**config.mk**
```make
export PLATFORM = ihp-sg13g2
export DESIGN_NAME = pipelined_adder_flat
export DESIGN_NICKNAME = d
export VERILOG_FILES = /design/src/rtl/pipelined_adder_if.sv /design/src/rtl/pipelined_adder.sv /design/src/flat_wrapper.sv
export SDC_FILE = /design/constraint.sdc
export NUM_CORES = 1
export LEC_CHECK = 0
export BUFFER_PORTS_ARGS = -buffer_cell sg13g2_buf_2
export CORE_MARGIN = 20
export CORE_UTILIZATION = 28
export DETAILED_ROUTE_END_ITERATION = 8
export HOLD_SLACK_MARGIN = 0.03
export SLEW_MARGIN = 15
export SYNTH_ARGS = -nofsm -noshare
export SYNTH_HDL_FRONTEND = slang
export SYNTH_SLANG_ARGS = --single-unit
```
**constraint.sdc**
```tcl
create_clock -name clk -period 1.21 [get_ports clk]
set_input_delay 0 -clock clk [delete_from_list [all_inputs] [get_ports clk]]
set_output_delay 0 -clock clk [all_outputs]
set_load 0.02 [all_outputs]
```
**src/rtl/pipelined_adder_if.sv**
```systemverilog
// Operand/result handshake bundle for pipelined_adder; OVF exists only when
// PIPELINED_ADDER_OVF_EN is defined.
interface pipelined_adder_if #(
  parameter int WIDTH = 32
);
  logic [WIDTH-1:0] A;
  logic [WIDTH-1:0] B;
  logic             Cin;
  logic             in_valid;
  logic             in_ready;
  logic [WIDTH-1:0] S;
  logic             Cout;
  logic             out_valid;
  logic             out_ready;
`ifdef PIPELINED_ADDER_OVF_EN
  logic             OVF;

  modport master (output A, B, Cin, in_valid, out_ready,
                  input  in_ready, S, Cout, out_valid, OVF);
  modport slave  (input  A, B, Cin, in_valid, out_ready,
                  output in_ready, S, Cout, out_valid, OVF);
`else
  modport master (output A, B, Cin, in_valid, out_ready,
                  input  in_ready, S, Cout, out_valid);
  modport slave  (input  A, B, Cin, in_valid, out_ready,
                  output in_ready, S, Cout, out_valid);
`endif
endinterface

```
**src/rtl/pipelined_adder.sv**
```systemverilog
// WIDTH-bit adder resolved one WIDTH/STAGES-bit slice per clock under valid/ready flow control.
// Define PIPELINED_ADDER_OVF_EN to add the registered signed-overflow output OVF.
module pipelined_adder #(
  parameter int WIDTH  = 32,
  parameter int STAGES = 4
) (
  input logic              clk,
  input logic              rst,
  pipelined_adder_if.slave bus
);
  localparam int SW = (STAGES > 0) ? WIDTH / STAGES : 1;

  logic en;
  logic out_vld;

  if ((WIDTH < 1) || (STAGES < 1) || (STAGES > WIDTH) ||
      ((WIDTH % ((STAGES < 1) ? 1 : STAGES)) != 0)) begin : g_param_check
    $error("pipelined_adder: WIDTH must be a positive multiple of STAGES, 1 <= STAGES <= WIDTH");
  end

  assign en           = !out_vld || bus.out_ready;
  assign bus.in_ready = en && !rst;

  for (genvar k = 0; k < STAGES - 1; k++) begin : g_fwd
    localparam int RW = WIDTH - (k + 1) * SW;
    logic [RW-1:0] opa_in;
    logic [RW-1:0] opb_in;
    logic [RW-1:0] opa_r;
    logic [RW-1:0] opb_r;

    if (k == 0) begin : g_src
      assign opa_in = bus.A[WIDTH-1:SW];
      assign opb_in = bus.B[WIDTH-1:SW];
    end else begin : g_src
      assign opa_in = g_fwd[k-1].opa_r[RW+SW-1:SW];
      assign opb_in = g_fwd[k-1].opb_r[RW+SW-1:SW];
    end

    // Upper operand slices wait here until their own stage comes up.
    always_ff @(posedge clk) begin
      if (rst) begin
        opa_r <= '0;
        opb_r <= '0;
      end else if (en) begin
        opa_r <= opa_in;
        opb_r <= opb_in;
      end
    end
  end

  for (genvar k = 0; k < STAGES; k++) begin : g_stage
    logic [SW-1:0]       a_sl;
    logic [SW-1:0]       b_sl;
    logic                c_in;
    logic                v_in;
    logic [SW:0]         slice;
    logic [(k+1)*SW-1:0] sum_nxt;
    logic [(k+1)*SW-1:0] sum_r;
    logic                cy_r;
    logic                vld_r;

    if (k == 0) begin : g_src
      assign a_sl    = bus.A[SW-1:0];
      assign b_sl    = bus.B[SW-1:0];
      assign c_in    = bus.Cin;
      assign v_in    = bus.in_valid;
      assign sum_nxt = slice[SW-1:0];
    end else begin : g_src
      assign a_sl    = g_fwd[k-1].opa_r[SW-1:0];
      assign b_sl    = g_fwd[k-1].opb_r[SW-1:0];
      assign c_in    = g_stage[k-1].cy_r;
      assign v_in    = g_stage[k-1].vld_r;
      assign sum_nxt = {slice[SW-1:0], g_stage[k-1].sum_r};
    end

    assign slice = {1'b0, a_sl} + {1'b0, b_sl} + {{SW{1'b0}}, c_in};

    // Resolve this slice; valid bit, partial sum and carry advance together.
    always_ff @(posedge clk) begin
      if (rst) begin
        vld_r <= 1'b0;
        cy_r  <= 1'b0;
        sum_r <= '0;
      end else if (en) begin
        vld_r <= v_in;
        cy_r  <= slice[SW];
        sum_r <= sum_nxt;
      end
    end

    if (k == STAGES - 1) begin : g_out
      assign out_vld       = vld_r;
      assign bus.out_valid = vld_r;
      assign bus.S         = sum_r;
      assign bus.Cout      = cy_r;
`ifdef PIPELINED_ADDER_OVF_EN
      logic ovf_r;

      // Carry into the MSB is recovered from the MSB sum bit and its operand bits.
      always_ff @(posedge clk) begin
        if (rst) begin
          ovf_r <= 1'b0;
        end else if (en) begin
          ovf_r <= (slice[SW-1] ^ a_sl[SW-1] ^ b_sl[SW-1]) ^ slice[SW];
        end
      end

      assign bus.OVF = ovf_r;
`endif
    end
  end
endmodule

```
**src/flat_wrapper.sv**
```systemverilog
// flat-port wrapper written by rule: the top's interface ports become plain ports
module pipelined_adder_flat 
#(
  parameter int WIDTH  = 32,
  parameter int STAGES = 4
)
  (clk, rst, bus_A, bus_B, bus_Cin, bus_in_valid, bus_out_ready, bus_in_ready, bus_S, bus_Cout, bus_out_valid);
  pipelined_adder_if #(.WIDTH(WIDTH)) bus_i ();
  input logic clk;
  input logic rst;
  input wire logic [$bits(bus_i.A)-1:0] bus_A;
  input wire logic [$bits(bus_i.B)-1:0] bus_B;
  input wire logic [$bits(bus_i.Cin)-1:0] bus_Cin;
  input wire logic [$bits(bus_i.in_valid)-1:0] bus_in_valid;
  input wire logic [$bits(bus_i.out_ready)-1:0] bus_out_ready;
  output wire logic [$bits(bus_i.in_ready)-1:0] bus_in_ready;
  output wire logic [$bits(bus_i.S)-1:0] bus_S;
  output wire logic [$bits(bus_i.Cout)-1:0] bus_Cout;
  output wire logic [$bits(bus_i.out_valid)-1:0] bus_out_valid;
  assign bus_i.A = bus_A;
  assign bus_i.B = bus_B;
  assign bus_i.Cin = bus_Cin;
  assign bus_i.in_valid = bus_in_valid;
  assign bus_i.out_ready = bus_out_ready;
  assign bus_in_ready = bus_i.in_ready;
  assign bus_S = bus_i.S;
  assign bus_Cout = bus_i.Cout;
  assign bus_out_valid = bus_i.out_valid;
  pipelined_adder #(.WIDTH(WIDTH), .STAGES(STAGES)) u_core (.clk(clk), .rst(rst), .bus(bus_i));
endmodule
```
Word-level counts from Yosys, hierarchy flattened
Index checks and enable logic that the tools add are counted.
Storage, ports and cells
  bits in registers: 184
  output and inout bits: 35
  logic and storage cells: 30
Operators by class
  add/sub/neg operators: 8
  reductions and logical operators: 4
Operators with widths (number)
  $add 8x8->9: 4
  $add 9x1->9: 4
  $logic_not 1->1: 2
  $logic_and 1x1->1: 1
  $logic_or 1x1->1: 1

Depth between registers and ports, before layout
Gate-level depths: netlist (run 1).
  depth after elaboration: 3
  mapped depth: 7
  depth with buffers taken out: 6

Worst setup path before layout (run 1)
Ideal clock, no wire load.
  path type: register to register
  from: register u_core.g_fwd[2].opa_r[0]
  to: register u_core.g_stage[3].sum_r[30], in the netlist u_core.bus.S[30]
  arrival: 952 ps
  data required time: 1082 ps
  setup slack: 130 ps
  cell stages (with the launch flop): 8
  path buffers: 1
  period minus slack after synthesis: 1080 ps
  cell sequence: dfrbpq_1 -> buf_8 -> o21ai_1 -> a21o_1 -> a22oi_1 -> a221oi_1 -> xnor2_1 -> a21oi_1
On the way
  longest elaborated chain between the ends: 2
Ends and longest elaborated chain
  start: declaration: RTL line pipelined_adder.sv:28  | logic [RW-1:0] opa_r;
  start signal: assignment: RTL line pipelined_adder.sv:45  | opa_r <= opa_in;
  $add 8x8->9: RTL line pipelined_adder.sv:76  | assign slice = {1'b0, a_sl} + {1'b0, b_sl} + {{SW{1'b0}}, c_in};
  $add 9x1->9: RTL line pipelined_adder.sv:76
  end signal: assignment: RTL line pipelined_adder.sv:87  | sum_r <= sum_nxt;
  end: declaration: RTL line pipelined_adder.sv:58  | logic [(k+1)*SW-1:0] sum_r;
No other way between the ends.
A chain may end at the register's enable or synchronous reset.

Worst setup path in the final report (run 1)
  from: input bus_B[3]
  to: register u_core.g_stage[0].sum_r[5]
On the way
  longest elaborated chain between the ends: 2
Ends and longest elaborated chain
  start: declaration: RTL line flat_wrapper.sv:12  | input wire logic [$bits(bus_i.B)-1:0] bus_B;
  $add 8x8->9: RTL line pipelined_adder.sv:76
  $add 9x1->9: RTL line pipelined_adder.sv:76
  end signal: assignment: RTL line pipelined_adder.sv:87
  end: declaration: RTL line pipelined_adder.sv:58
No other way between the ends.

==> results of run 1 <==
-- cell families (layout without fill, tap and decap cells) --
family / Yosys count / after routing
other: 1 / 184
and+or+nand+nor: 426 / 426
AOI/OAI and AO/OA: 269 / 269
xor gates and xnor gates: 63 / 63
DFF: 184 / 184
buffers and inverters: 110 / 360
-- Yosys cell counts --
master	n	area, µm²
buf_2	15	136.1
xor2_1	6	87.09
and2_1	14	127.0
nand2b_1	4	36.29
or3_1	4	50.80
inv_1	14	76.20
buf_8	9	212.3
a22oi_1	14	151.9
buf_4	4	58.06
nor2b_1	4	36.29
a21oi_1	197	1787
dfrbpq_1	184	9014
and3_1	1	12.70
a221oi_1	11	159.7
tiehi	1	7.258
nor2_1	35	254.0
nand2_1	341	2475
or2_1	6	54.43
a21o_1	8	101.6
xnor2_1	57	827.4
nor3_1	12	108.9
nand3_1	5	45.36
buf_1	68	493.5
o21ai_1	39	353.8
-- stage by stage --
step | TNS [ns] | worst slack (ns) | hold slack, ns | area, µm²
floorplan | 0 | 0.1299 | 0.1104 | 18000
global placement | 0 | 0.07266 | 0.1765 | 18960
detailed placement | 0 | 0.03547 | 0.1775 | 18960
CTS | 0 | 0.02423 | 0.03284 | 21750
global route | -0.02264 | -0.02077 | 0.08743 | 21830
finish | 0 | 0.03606 | 0.08638 | 21830
-- layer usage --
metal / vias up / GRT usage / part of all wire
Metal5: - / 0 / 0
Metal1: 4264 / - / -
Metal2: 3409 / 0.1333 / 0.55
Metal3: 77 / 0.08343 / 0.43
Metal4: 0 / 0.001175 / 0.014
-- repair_timing --
| action | 4_1_cts | 5_1_grt |
|---|---|---|
| setup buffers | 0 | 3 |
| hold buffers | 76 | 0 |
| hold endpoints to repair | 73 | 0 |
| endpoints found under the setup margin | 0 | 17 |
| gates resized for setup | 0 | 15 |
-- power groups by stage --
stage | Clock, mW | Combinational (mW) | Sequential [mW]
6_report | 5.91 | 0.945 | 8.74
5_1_grt | 6.29 | 1.06 | 8.76
4_1_cts | 6.01 | 0.938 | 8.74
3_5_place_dp | 0 | 0.765 | 8.81
3_3_place_gp | 0 | 0.753 | 8.80
2_1_floorplan | 0 | 0.543 | 8.77
-- state kept, by name (all words and copies together), names as in the netlist --
register,flops
u_core.g_fwd.opa_r,48
u_core.g_stage.cy_r,3
u_core.g_fwd.opb_r,48
u_core.g_stage.vld_r,3
u_core.bus.Cout,1
u_core.bus.out_valid,1
u_core.bus.S,32
u_core.g_stage.sum_r,48
-- worst register-to-register path, stage delays in order (launching register included) --
cell      delay [ns]
dfrbpq_1        0.23
o21ai_1         0.17
a21o_1          0.14
a22oi_1         0.10
a221oi_1        0.19
xnor2_1         0.13
a21oi_1         0.08
-- area by class of cell --
| cell class | count | area, µm² |
|---|---|---|
| flip-flops and latches | 184 | 9025 |
| multi-input cells | 758 | 6701 |
| fillers | 3685 | 36130 |
| repair buffers | 289 | 3141 |
| tie cells | 184 | 1335 |
| clock inverters | 8 | 43.55 |
| clock buffers | 49 | 1504 |
| inverters | 14 | 76.20 |
-- final timing paths --
kind	to	slack, ns	cells past startpoint	startpoint
worst min-delay path	u_core.g_stage[0].sum_r[2]	0.09	6	bus_B[1]
worst min register to register	u_core.bus.S[5]	0.29	2	u_core.bus.S[5]
worst max register to register	u_core.g_stage[1].sum_r[14]	0.06	6	u_core.g_fwd[0].opa_r[0]
worst max-delay path	u_core.g_stage[0].sum_r[5]	0.04	9	bus_B[3]
==> results.md, run 1 <==
* Headroom to the max-slew limit at 0.9152
* Synth Register Bits at 184
* Tot GR Track Use at 0.05315
* Syn. warnings at 1
* Crit path capture type: flop
* Max-fanout violation count at 1
* # H-tree levels at 5
* Share of cells above drive strength 1 at 0.1285
* Drt first pass iters at 4
* Synthesized area at ~0.017 mm²
* Largest delay share family, worst path: buffers and inverters
* NumNets Final at approximately 1.5k
* First-pass GRT wire length at 51300 µm
* Vias at a little under 8k
* Final Hold Vio Count at 0
* Slowest-stage cell, CP: dlygate4sd3_1
* Critical Path Start Type: primary input
* Antenna-violating nets left at 0
* Failing checks: fanout limit
* Xor/xnor cell area share of the yosys netlist at 0.05487
* CP arrival at around 1.4 ns
* Setup Skew at 0.004666 ns
* Starting density of the core at 0.2876
* Die H at 284.0 µm
* CTS Root Cell: buf_8
* Die width at 284.0 µm
* Diode count at 0
* Total CTS buffers at 49
* RSZ-0062 raised after global routing: yes
* Simple-gate portion of the synthesized area at 0.1920
* Worst VDD drop at 0.01039 V
* Leak at 2376 nW
* # rows at 63
* IO Count at 104
* Psw at ~2.6 mW
* Largest stage delay, worst path at 0.39 ns
* Worst-Skew Late Latency at about 0.37 ns
* Final Util at 0.3766
* Post-synthesis mux area share at 0
* Post-Synthesis Cells at 1053
* Max clock buf depth at 3
* Metal4 WL post-DR at 467 µm
* Slew Limit Fails at 0
* WP data required at 1.46 ns
* Internal at 13.01 mW
* Drt drc at 0
* RD Place Congestion at 0.5082
* Max FO, Critical Path at 3
* Top cell by count, worst path: dlygate4sd3_1
* PortBufs at 103
* Non-Filler Instances at between 1k and 1.5k
* Worst-path clk slew at 0.03 ns
* WL/cell at 21.73 µm
* CP Buf/Inv Count at 3
* Combinational power share at 0.061
* Tmin final at 1.174 ns
* Most common cell after layout, fill and taps aside: nand2_1
* Max Clock Freq at 851.8 MHz
* Metal2 WL at 17900 µm
* Commonest cells after routing, fill and taps aside: 341 x nand2_1, 196 x a21oi_1, 184 x tiehi
* Worst Max-Slew Pin Slew at 0.2127 ns
* Critical setup path kind: in2reg
* Post-synthesis compound-gate area fraction at 0.1532
* Synth Area per Inst at 15.83 µm²
* # setup viols final at 0
* Reg power frac at 0.561
* Status: finished with violations
* Power share of the clock group at 0.379
* 1st-iter DRT viols at 268
* Routed wire length at 32290 µm
* Die area at about 0.081 mm²
* Final period util at 0.9702
* Clock tree sinks at 184
* Synth unique cells at 24
* Vias per inst at 5.215
* Pwr Total at 15.59 mW
* Crit-path cells: dlygate4sd3_1 -> buf_2 -> and2_1 -> a221oi_1 -> nand2_1 -> a22oi_1 -> dlygate4sd3_1 -> xnor2_1 -> a21oi_1
* CTS tree: built
* Largest net degree at the start of global routing at 17
* Worst min-delay path class: in2reg
* Detail Route Metal3 WL at 13930 µm
* Initial antenna violation count at 0
* Core area at 0.05795 mm²
* Placed instance count at 1350
* Tap cell count at 0
* Sw Share at 0.1656
* Seq/Total Area, Yosys at 0.5408
* GR Overflow Total at 0
* Power Dens Cells at 714.5 mW/mm²
* HPWL after DPL at 24220 µm
* Vias in the first global route at 8222
* Number of max-cap violations at 0
* Main combinational cell family by area after synthesis: simple AND/OR/NAND/NOR gates
* Synthesis-to-layout area growth at 30.95%
(Power assumes the default switching activity.)
==> run 2, diff against run 1 <==
- clock period: 1.21 -> 1.1 ns (I/O delays scaled with it)
==> run 2 against run 1 <==
  * The run ends with fanout limit, setup timing unresolved
  * Wire length is 1.4% higher
  * Register-to-register slack got worse by 0.09 ns
  * Clock power increased by 10%
  * Combinational power increased by 15%
  * Sequential cell count unchanged
  * Clock skew decreased by 0.00075 ns
  * Die area stayed put
  * Global-route usage hardly changed
  * Critical endpoint is now u_core.g_stage[2].sum_r[19]
==> results.md, run 2 (same netlist as run 1, synthesis figures left out) <==
* Status: finished with violations
* Failing checks: fanout limit, setup timing
* HPWL after DPL at 24540 µm (+1.3%)
* Metal4 WL post-DR at 250 µm (-46%)
* Drt drc at 0 (unchanged)
* Die area at 0.08064 mm² (unchanged)
* IO Count at 104 (unchanged)
* Worst-path clk slew at 0.03 ns (about the same)
* RSZ-0062 raised after global routing: yes
* First-pass GRT wire length at 51800 µm (+0.97%)
* Leak at 2352 nW (-1.0%)
* WL/cell at 21.34 µm (-1.8%)
* Routed wire length at 32730 µm (+1.4%)
* Antenna-violating nets left at 0 (unchanged)
* Diode count at 0 (unchanged)
* Final Util at 0.3860 (+0.009361)
* Worst-Skew Late Latency at 0.37 ns (about the same)
* Die H at 284.0 µm (unchanged)
* Largest net degree at the start of global routing at 17 (unchanged)
* Vias in the first global route at 8387 (+2.0%)
* Max clock buf depth at 3 (unchanged)
* Fill cells at 3642 (-1.2%)
* CTS tree: built
* Most common cell after layout, fill and taps aside: nand2_1
* PortBufs at 103 (unchanged)
* RD Place Congestion at 0.5086 (about the same)
* Share of cells above drive strength 1 at 0.1610 (+0.03248)
* Multi-input gate area at 0.006733 mm² (+0.49%)
* Final hold slack at 0.06008 ns (-0.02629 ns)
* Regs by FF count: u_core.g_fwd.opa_r x48, u_core.g_fwd.opb_r x48, u_core.g_stage.sum_r x48
* Commonest cells after routing, fill and taps aside: 338 x nand2_1, 194 x a21oi_1, 184 x tiehi
* # setup viols final at 3 (+3)
* Die width at 284.0 µm (unchanged)
* Setup Skew at 0.003921 ns (-0.0007452 ns)
* Register area at 0.009050 mm² (+0.28%)
* # H-tree levels at 5 (unchanged)
* Starting density of the core at 0.2876 (unchanged)
* Worst Max-Slew Pin Slew at 0.2205 ns (+0.007806 ns)
* Max FO, Critical Path at 4 (+1)
* Pwr Total at 17.21 mW (+10%)
* Critical Path Start Type: flop
* Crit path capture type: flop
* Worst min-delay path class: in2reg
* Slew Limit Fails at 0 (unchanged)
* Total CTS buffers at 49 (unchanged)
* Core area at 0.05795 mm² (unchanged)
* Tmin final at 1.133 ns
* Vias at 7922 (+2.2%)
* Tot GR Track Use at 0.05355 (+0.0004012)
* Place WS at -0.01669 ns (-0.05216 ns)
* Worst VDD drop at 0.02154 V (+110%)
* Critical setup path kind: reg2reg
* Synthesis-to-layout area growth at 34.20%
* Drt first pass iters at 4 (unchanged)
* NumNets Final at 1597 (+3.1%)
* GR Overflow Total at 0 (unchanged)
* Vias per inst at 5.164 (-0.98%)
* Metal2 WL at 18320 µm (+2.4%)
* Detail Route Metal3 WL at 14150 µm (+1.6%)
* Headroom to the max-slew limit at 0.9120 (-0.003113)
* Power Dens Cells at 769.5 mW/mm² (+7.7%)
* Highest Signal Layer: Metal5
* Number of max-cap violations at 0 (unchanged)
* CP arrival at 1.38 ns (-0.04 ns)
* Tap cell count at 0 (unchanged)
* Final Hold Vio Count at 0 (unchanged)
* Max Clock Freq at ~880 MHz
* Initial antenna violation count at 0 (unchanged)
* CTS Root Cell: buf_8
* Clock tree sinks at 184 (unchanged)
* 1st-iter DRT viols at 296 (+10%)
* # rows at 63 (unchanged)
* Final period util at 1.030
* WP data required at 1.34 ns (-0.12 ns)
* Max-fanout violation count at 1 (unchanged)
* Final worst slack at -0.03330 ns (-0.06936 ns)
## run 2: cell types whose count changed in the layout (fill, tap and decap cells not counted), sizes merged
cell,change
buf,+53
dlygate4sd3,-5
## run 2: layer usage
metal	vias to the layer above	global-route usage
Metal1	4370	-
Metal2	3477	0.1353
Metal3	73	0.08419
Metal4	2	0
Metal5	-	0
## run 2: worst paths after layout
kind / end / cells past startpoint / start / slack [ns]
max: u_core.g_stage[2].sum_r[19] / 9 / u_core.g_fwd[1].opa_r[0] / -0.03
min: u_core.g_fwd[1].opa_r[11] / 6 / bus_out_ready / 0.06
max reg2reg: u_core.g_stage[2].sum_r[19] / 9 / u_core.g_fwd[1].opa_r[0] / -0.03
min reg2reg: u_core.bus.S[16] / 2 / u_core.bus.S[16] / 0.29
## run 2: what timing repair did
item	4_1_cts	5_1_grt
endpoints found under the hold margin	70	0
setup buffers	3	7
pin swaps	8	35
endpoints found under the setup margin	19	113
gates cloned	0	0
gates resized for setup	6	55
hold buffers	71	0
## run 2: stage by stage
stage | instances | cell area (µm²) | TNS [ns]
finish | 1534 | 22370 | -0.04933
global placement | 1396 | 19370 | -0.03275
global route | 1534 | 22370 | -0.4078
CTS | 1527 | 22130 | 0
detailed placement | 1396 | 19370 | -0.01837
floorplan | 1236 | 18000 | 0
## run 2: report_power, final
group / internal, mW / total (mW) / switching (mW)
clock: 4.34 / 6.50 / 2.16
combinational: 0.531 / 1.09 / 0.559
sequential: 9.48 / 9.62 / 0.142
total: 14.3 / 17.2 / 2.87
## run 2: worst max-delay path, stage by stage, from the launching register on
cell	delay (ns)
dfrbpq_2	0.19
buf_1	0.07
buf_2	0.08
a21oi_2	0.06
or3_1	0.15
a22oi_1	0.12
buf_1	0.11
xnor2_1	0.09
nand2_1	0.06
a21oi_1	0.07
## run 2: cell type report
cell class	count	area share
clock buffer	49	0.06725
clock inverter	8	0.001947
inverter	14	0.003407
multi-input combinational	758	0.3010
sequential	184	0.4046
tie	184	0.05970
timing repair buffer	337	0.1621
==> run 3, diff against run 2 <==
- BUFFER_PORTS_ARGS: -buffer_cell sg13g2_buf_2 -> default
- DONT_BUFFER_PORTS: default -> 1
==> run 3 against run 2 <==
  * The flow finishes with violations (hold timing, fanout limit, setup timing)
  * Worst hold slack got worse by 0.37 ns
  * Total power decreased by 0.88%
  * Highest routed layer is now Metal4
  * Sequential share of layout area increased by 1.9 points
  * Via count decreased by 3.6%
  * Critical path depth decreased by 3
  * Setup slack improved by 0.020 ns
==> results.md, run 3 (same netlist as run 1, synthesis figures left out) <==
* Routed wire length at 32170 µm (-1.7%)
* Crit-path cells: o21ai_1 -> a21o_1 -> a22oi_1 -> a221oi_1 -> xnor2_1 -> a21oi_1
* Largest stage delay, worst path at 0.21 ns (+0.02 ns)
* Status: finished with violations
* WP data required at 1.35 ns (about the same)
* Antenna-violating nets left at 0 (unchanged)
* CTS tree: built
* Share of cells above drive strength 1 at 0.1118 (-0.04920)
* Tmin final at 1.113 ns (-0.02034 ns)
* Non-Filler Instances at 1413 (-7.9%)
* Drt first pass iters at 4 (unchanged)
* Worst min-delay path class: in2reg
* # H-tree levels at 5 (unchanged)
* # rows at 63 (unchanged)
* Regs by FF count: u_core.g_fwd.opa_r x48, u_core.g_fwd.opb_r x48, u_core.g_stage.sum_r x48
* Worst Max-Slew Pin Slew at 0.1858 ns (-0.03477 ns)
* Largest net degree at the start of global routing at 167 (+150)
* Power Dens Cells at 798.2 mW/mm² (+3.7%)
* Tap cell count at 0 (unchanged)
* Synthesis-to-layout area growth at 28.25%
* Final Hold Vio Count at 165 (+165)
* First-pass GRT wire length at 50480 µm (-2.5%)
* Worst VDD drop at 0.01451 V (-33%)
* NumNets Final at 1476 (-7.6%)
* Max-fanout violation count at 1 (unchanged)
* Placed instance count at 1264 (-9.5%)
* Starting density of the core at 0.2876 (unchanged)
* Core area at 0.05795 mm² (unchanged)
* Die H at 284.0 µm (unchanged)
* # setup viols final at 3 (unchanged)
* Clock tree sinks at 184 (unchanged)
* GR Overflow Total at 0 (unchanged)
* HPWL after DPL at 23010 µm (-6.2%)
* 1st-iter DRT viols at 441 (+49%)
* Slowest-stage cell, CP: dfrbpq_2
* Worst-Skew Late Latency at 0.38 ns (about the same)
* Place WS at -0.07326 ns (-0.05657 ns)
* Commonest cells after routing, fill and taps aside: 338 x nand2_1, 192 x a21oi_1, 184 x tiehi
* Most common cell after layout, fill and taps aside: nand2_1
* CP arrival at 1.37 ns (about the same)
* Max clock buf depth at 3 (unchanged)
* Diode count at 0 (unchanged)
* Tot GR Track Use at 0.05270 (-0.0008496)
* Critical Path Start Type: flop
* Total CTS buffers at 49 (unchanged)
* IO Count at 104 (unchanged)
* Failing checks: hold timing, fanout limit, setup timing
* Number of max-cap violations at 0 (unchanged)
* Critical setup path kind: reg2reg
* Final hold slack at -0.3138 ns (-0.3739 ns)
* Crit path capture type: flop
* Drt drc at 0 (unchanged)
* Slew Limit Fails at 0 (unchanged)
* Final worst slack at -0.01296 ns (+0.02034 ns)
* Die width at 284.0 µm (unchanged)
* Worst-path clk slew at 0.03 ns (about the same)
* RD Place Congestion at 0.5065 (-0.41%)
* RSZ-0062 raised after global routing: yes
* Headroom to the max-slew limit at 0.9259 (+0.01387)
* Vias in the first global route at 7897 (-5.8%)
* Max Clock Freq at 898.5 MHz (+1.8%)
* Setup Skew at 0.006357 ns (+0.002436 ns)
* Initial antenna violation count at 0 (unchanged)
* Final period util at 1.012 (-0.01849)
* Die area at 0.08064 mm² (unchanged)
* Vias per inst at 5.406 (+4.7%)
* Max FO, Critical Path at 5 (+1)
* Vias at 7638 (-3.6%)
* CTS Root Cell: buf_8
* PortBufs at 0 (-100%)
* Leak at 2406 nW (+2.3%)
* WL/cell at 22.77 µm (+6.7%)
==> run 3: changes by cell type in the layout (fill, tap and decap cells not counted), moves of 2 or more <==
cell,before,now
buf_4,14,5
a21oi_1,194,192
dfrbpq_1,164,160
buf_8,44,50
a21oi_2,3,5
buf_2,140,46
buf_1,101,77
dfrbpq_2,20,24
==> run 3: timing repair <==
item / 4_1_cts / 5_1_grt
endpoints found under the hold margin: 170 / 169
pin swaps: 23 / 36
resized for setup: 15 / 51
setup buffers: 16 / 8
endpoints found under the setup margin: 62 / 128
hold buffers: 66 / 6
==> run 3: stage by stage <==
step	area [µm²]	TNS, ns	util	power, mW	hold WS [ns]
4_1_cts	21100	-0.4331	0.3641	17.14	-0.3190
2_1_floorplan	18000	0	-	10.24	0.1104
3_3_place_gp	18300	-0.02709	0.3158	10.35	0.1125
3_5_place_dp	18300	-0.2544	0.3158	10.38	0.1138
5_1_grt	21380	-0.5009	0.3688	17.61	-0.3014
6_report	21380	-0.02409	0.3688	17.06	-0.3138
==> run 3: area by class of cell <==
| cell class | count | area (µm²) |
|---|---|---|
| inverters | 14 | 76.20 |
| clock buffers | 49 | 1504 |
| tie cells | 184 | 1335 |
| fillers | 3662 | 36580 |
| clock inverters | 8 | 43.55 |
| multi-input cells | 758 | 6751 |
| repair buffers | 216 | 2607 |
| flip-flops and latches | 184 | 9057 |
==> run 3: power by group <==
| part | total, mW | switching (mW) | internal, mW |
|---|---|---|---|
| registers | 9.65 | 0.172 | 9.48 |
| logic | 0.886 | 0.443 | 0.443 |
| clock network | 6.52 | 2.18 | 4.34 |
| total | 17.1 | 2.80 | 14.3 |
==> run 3: worst max-delay path, delay by kind of cell, from the launching register on <==
family | cells | cell delay, ns
xor gates and xnor gates | 1 | 0.12
AOI/OAI and AO/OA | 5 | 0.66
DFF | 1 | 0.21
==> run 3: final timing paths <==
kind | start | end | slack, ns | cells after the start
worst min register to register | u_core.g_stage[2].sum_r[9] | u_core.bus.S[9] | 0.29 | 2
worst max register to register | u_core.g_fwd[1].opa_r[0] | u_core.g_stage[2].sum_r[22] | -0.01 | 6
worst min-delay path | rst | u_core.bus.S[24] | -0.31 | 1
worst max-delay path | u_core.g_fwd[1].opa_r[0] | u_core.g_stage[2].sum_r[22] | -0.01 | 6
==> run 3: layer usage <==
| metal | track usage | wire [µm] | vias up | part of all wire |
|---|---|---|---|---|
| Metal4 | 0 | 678 | 0 | 0.021 |
| Metal3 | 0.08385 | 14040 | 110 | 0.44 |
| Metal2 | 0.1319 | 17450 | 3404 | 0.54 |
| Metal5 | 0 | 0 | - | 0 |
| Metal1 | - | - | 4124 | - |
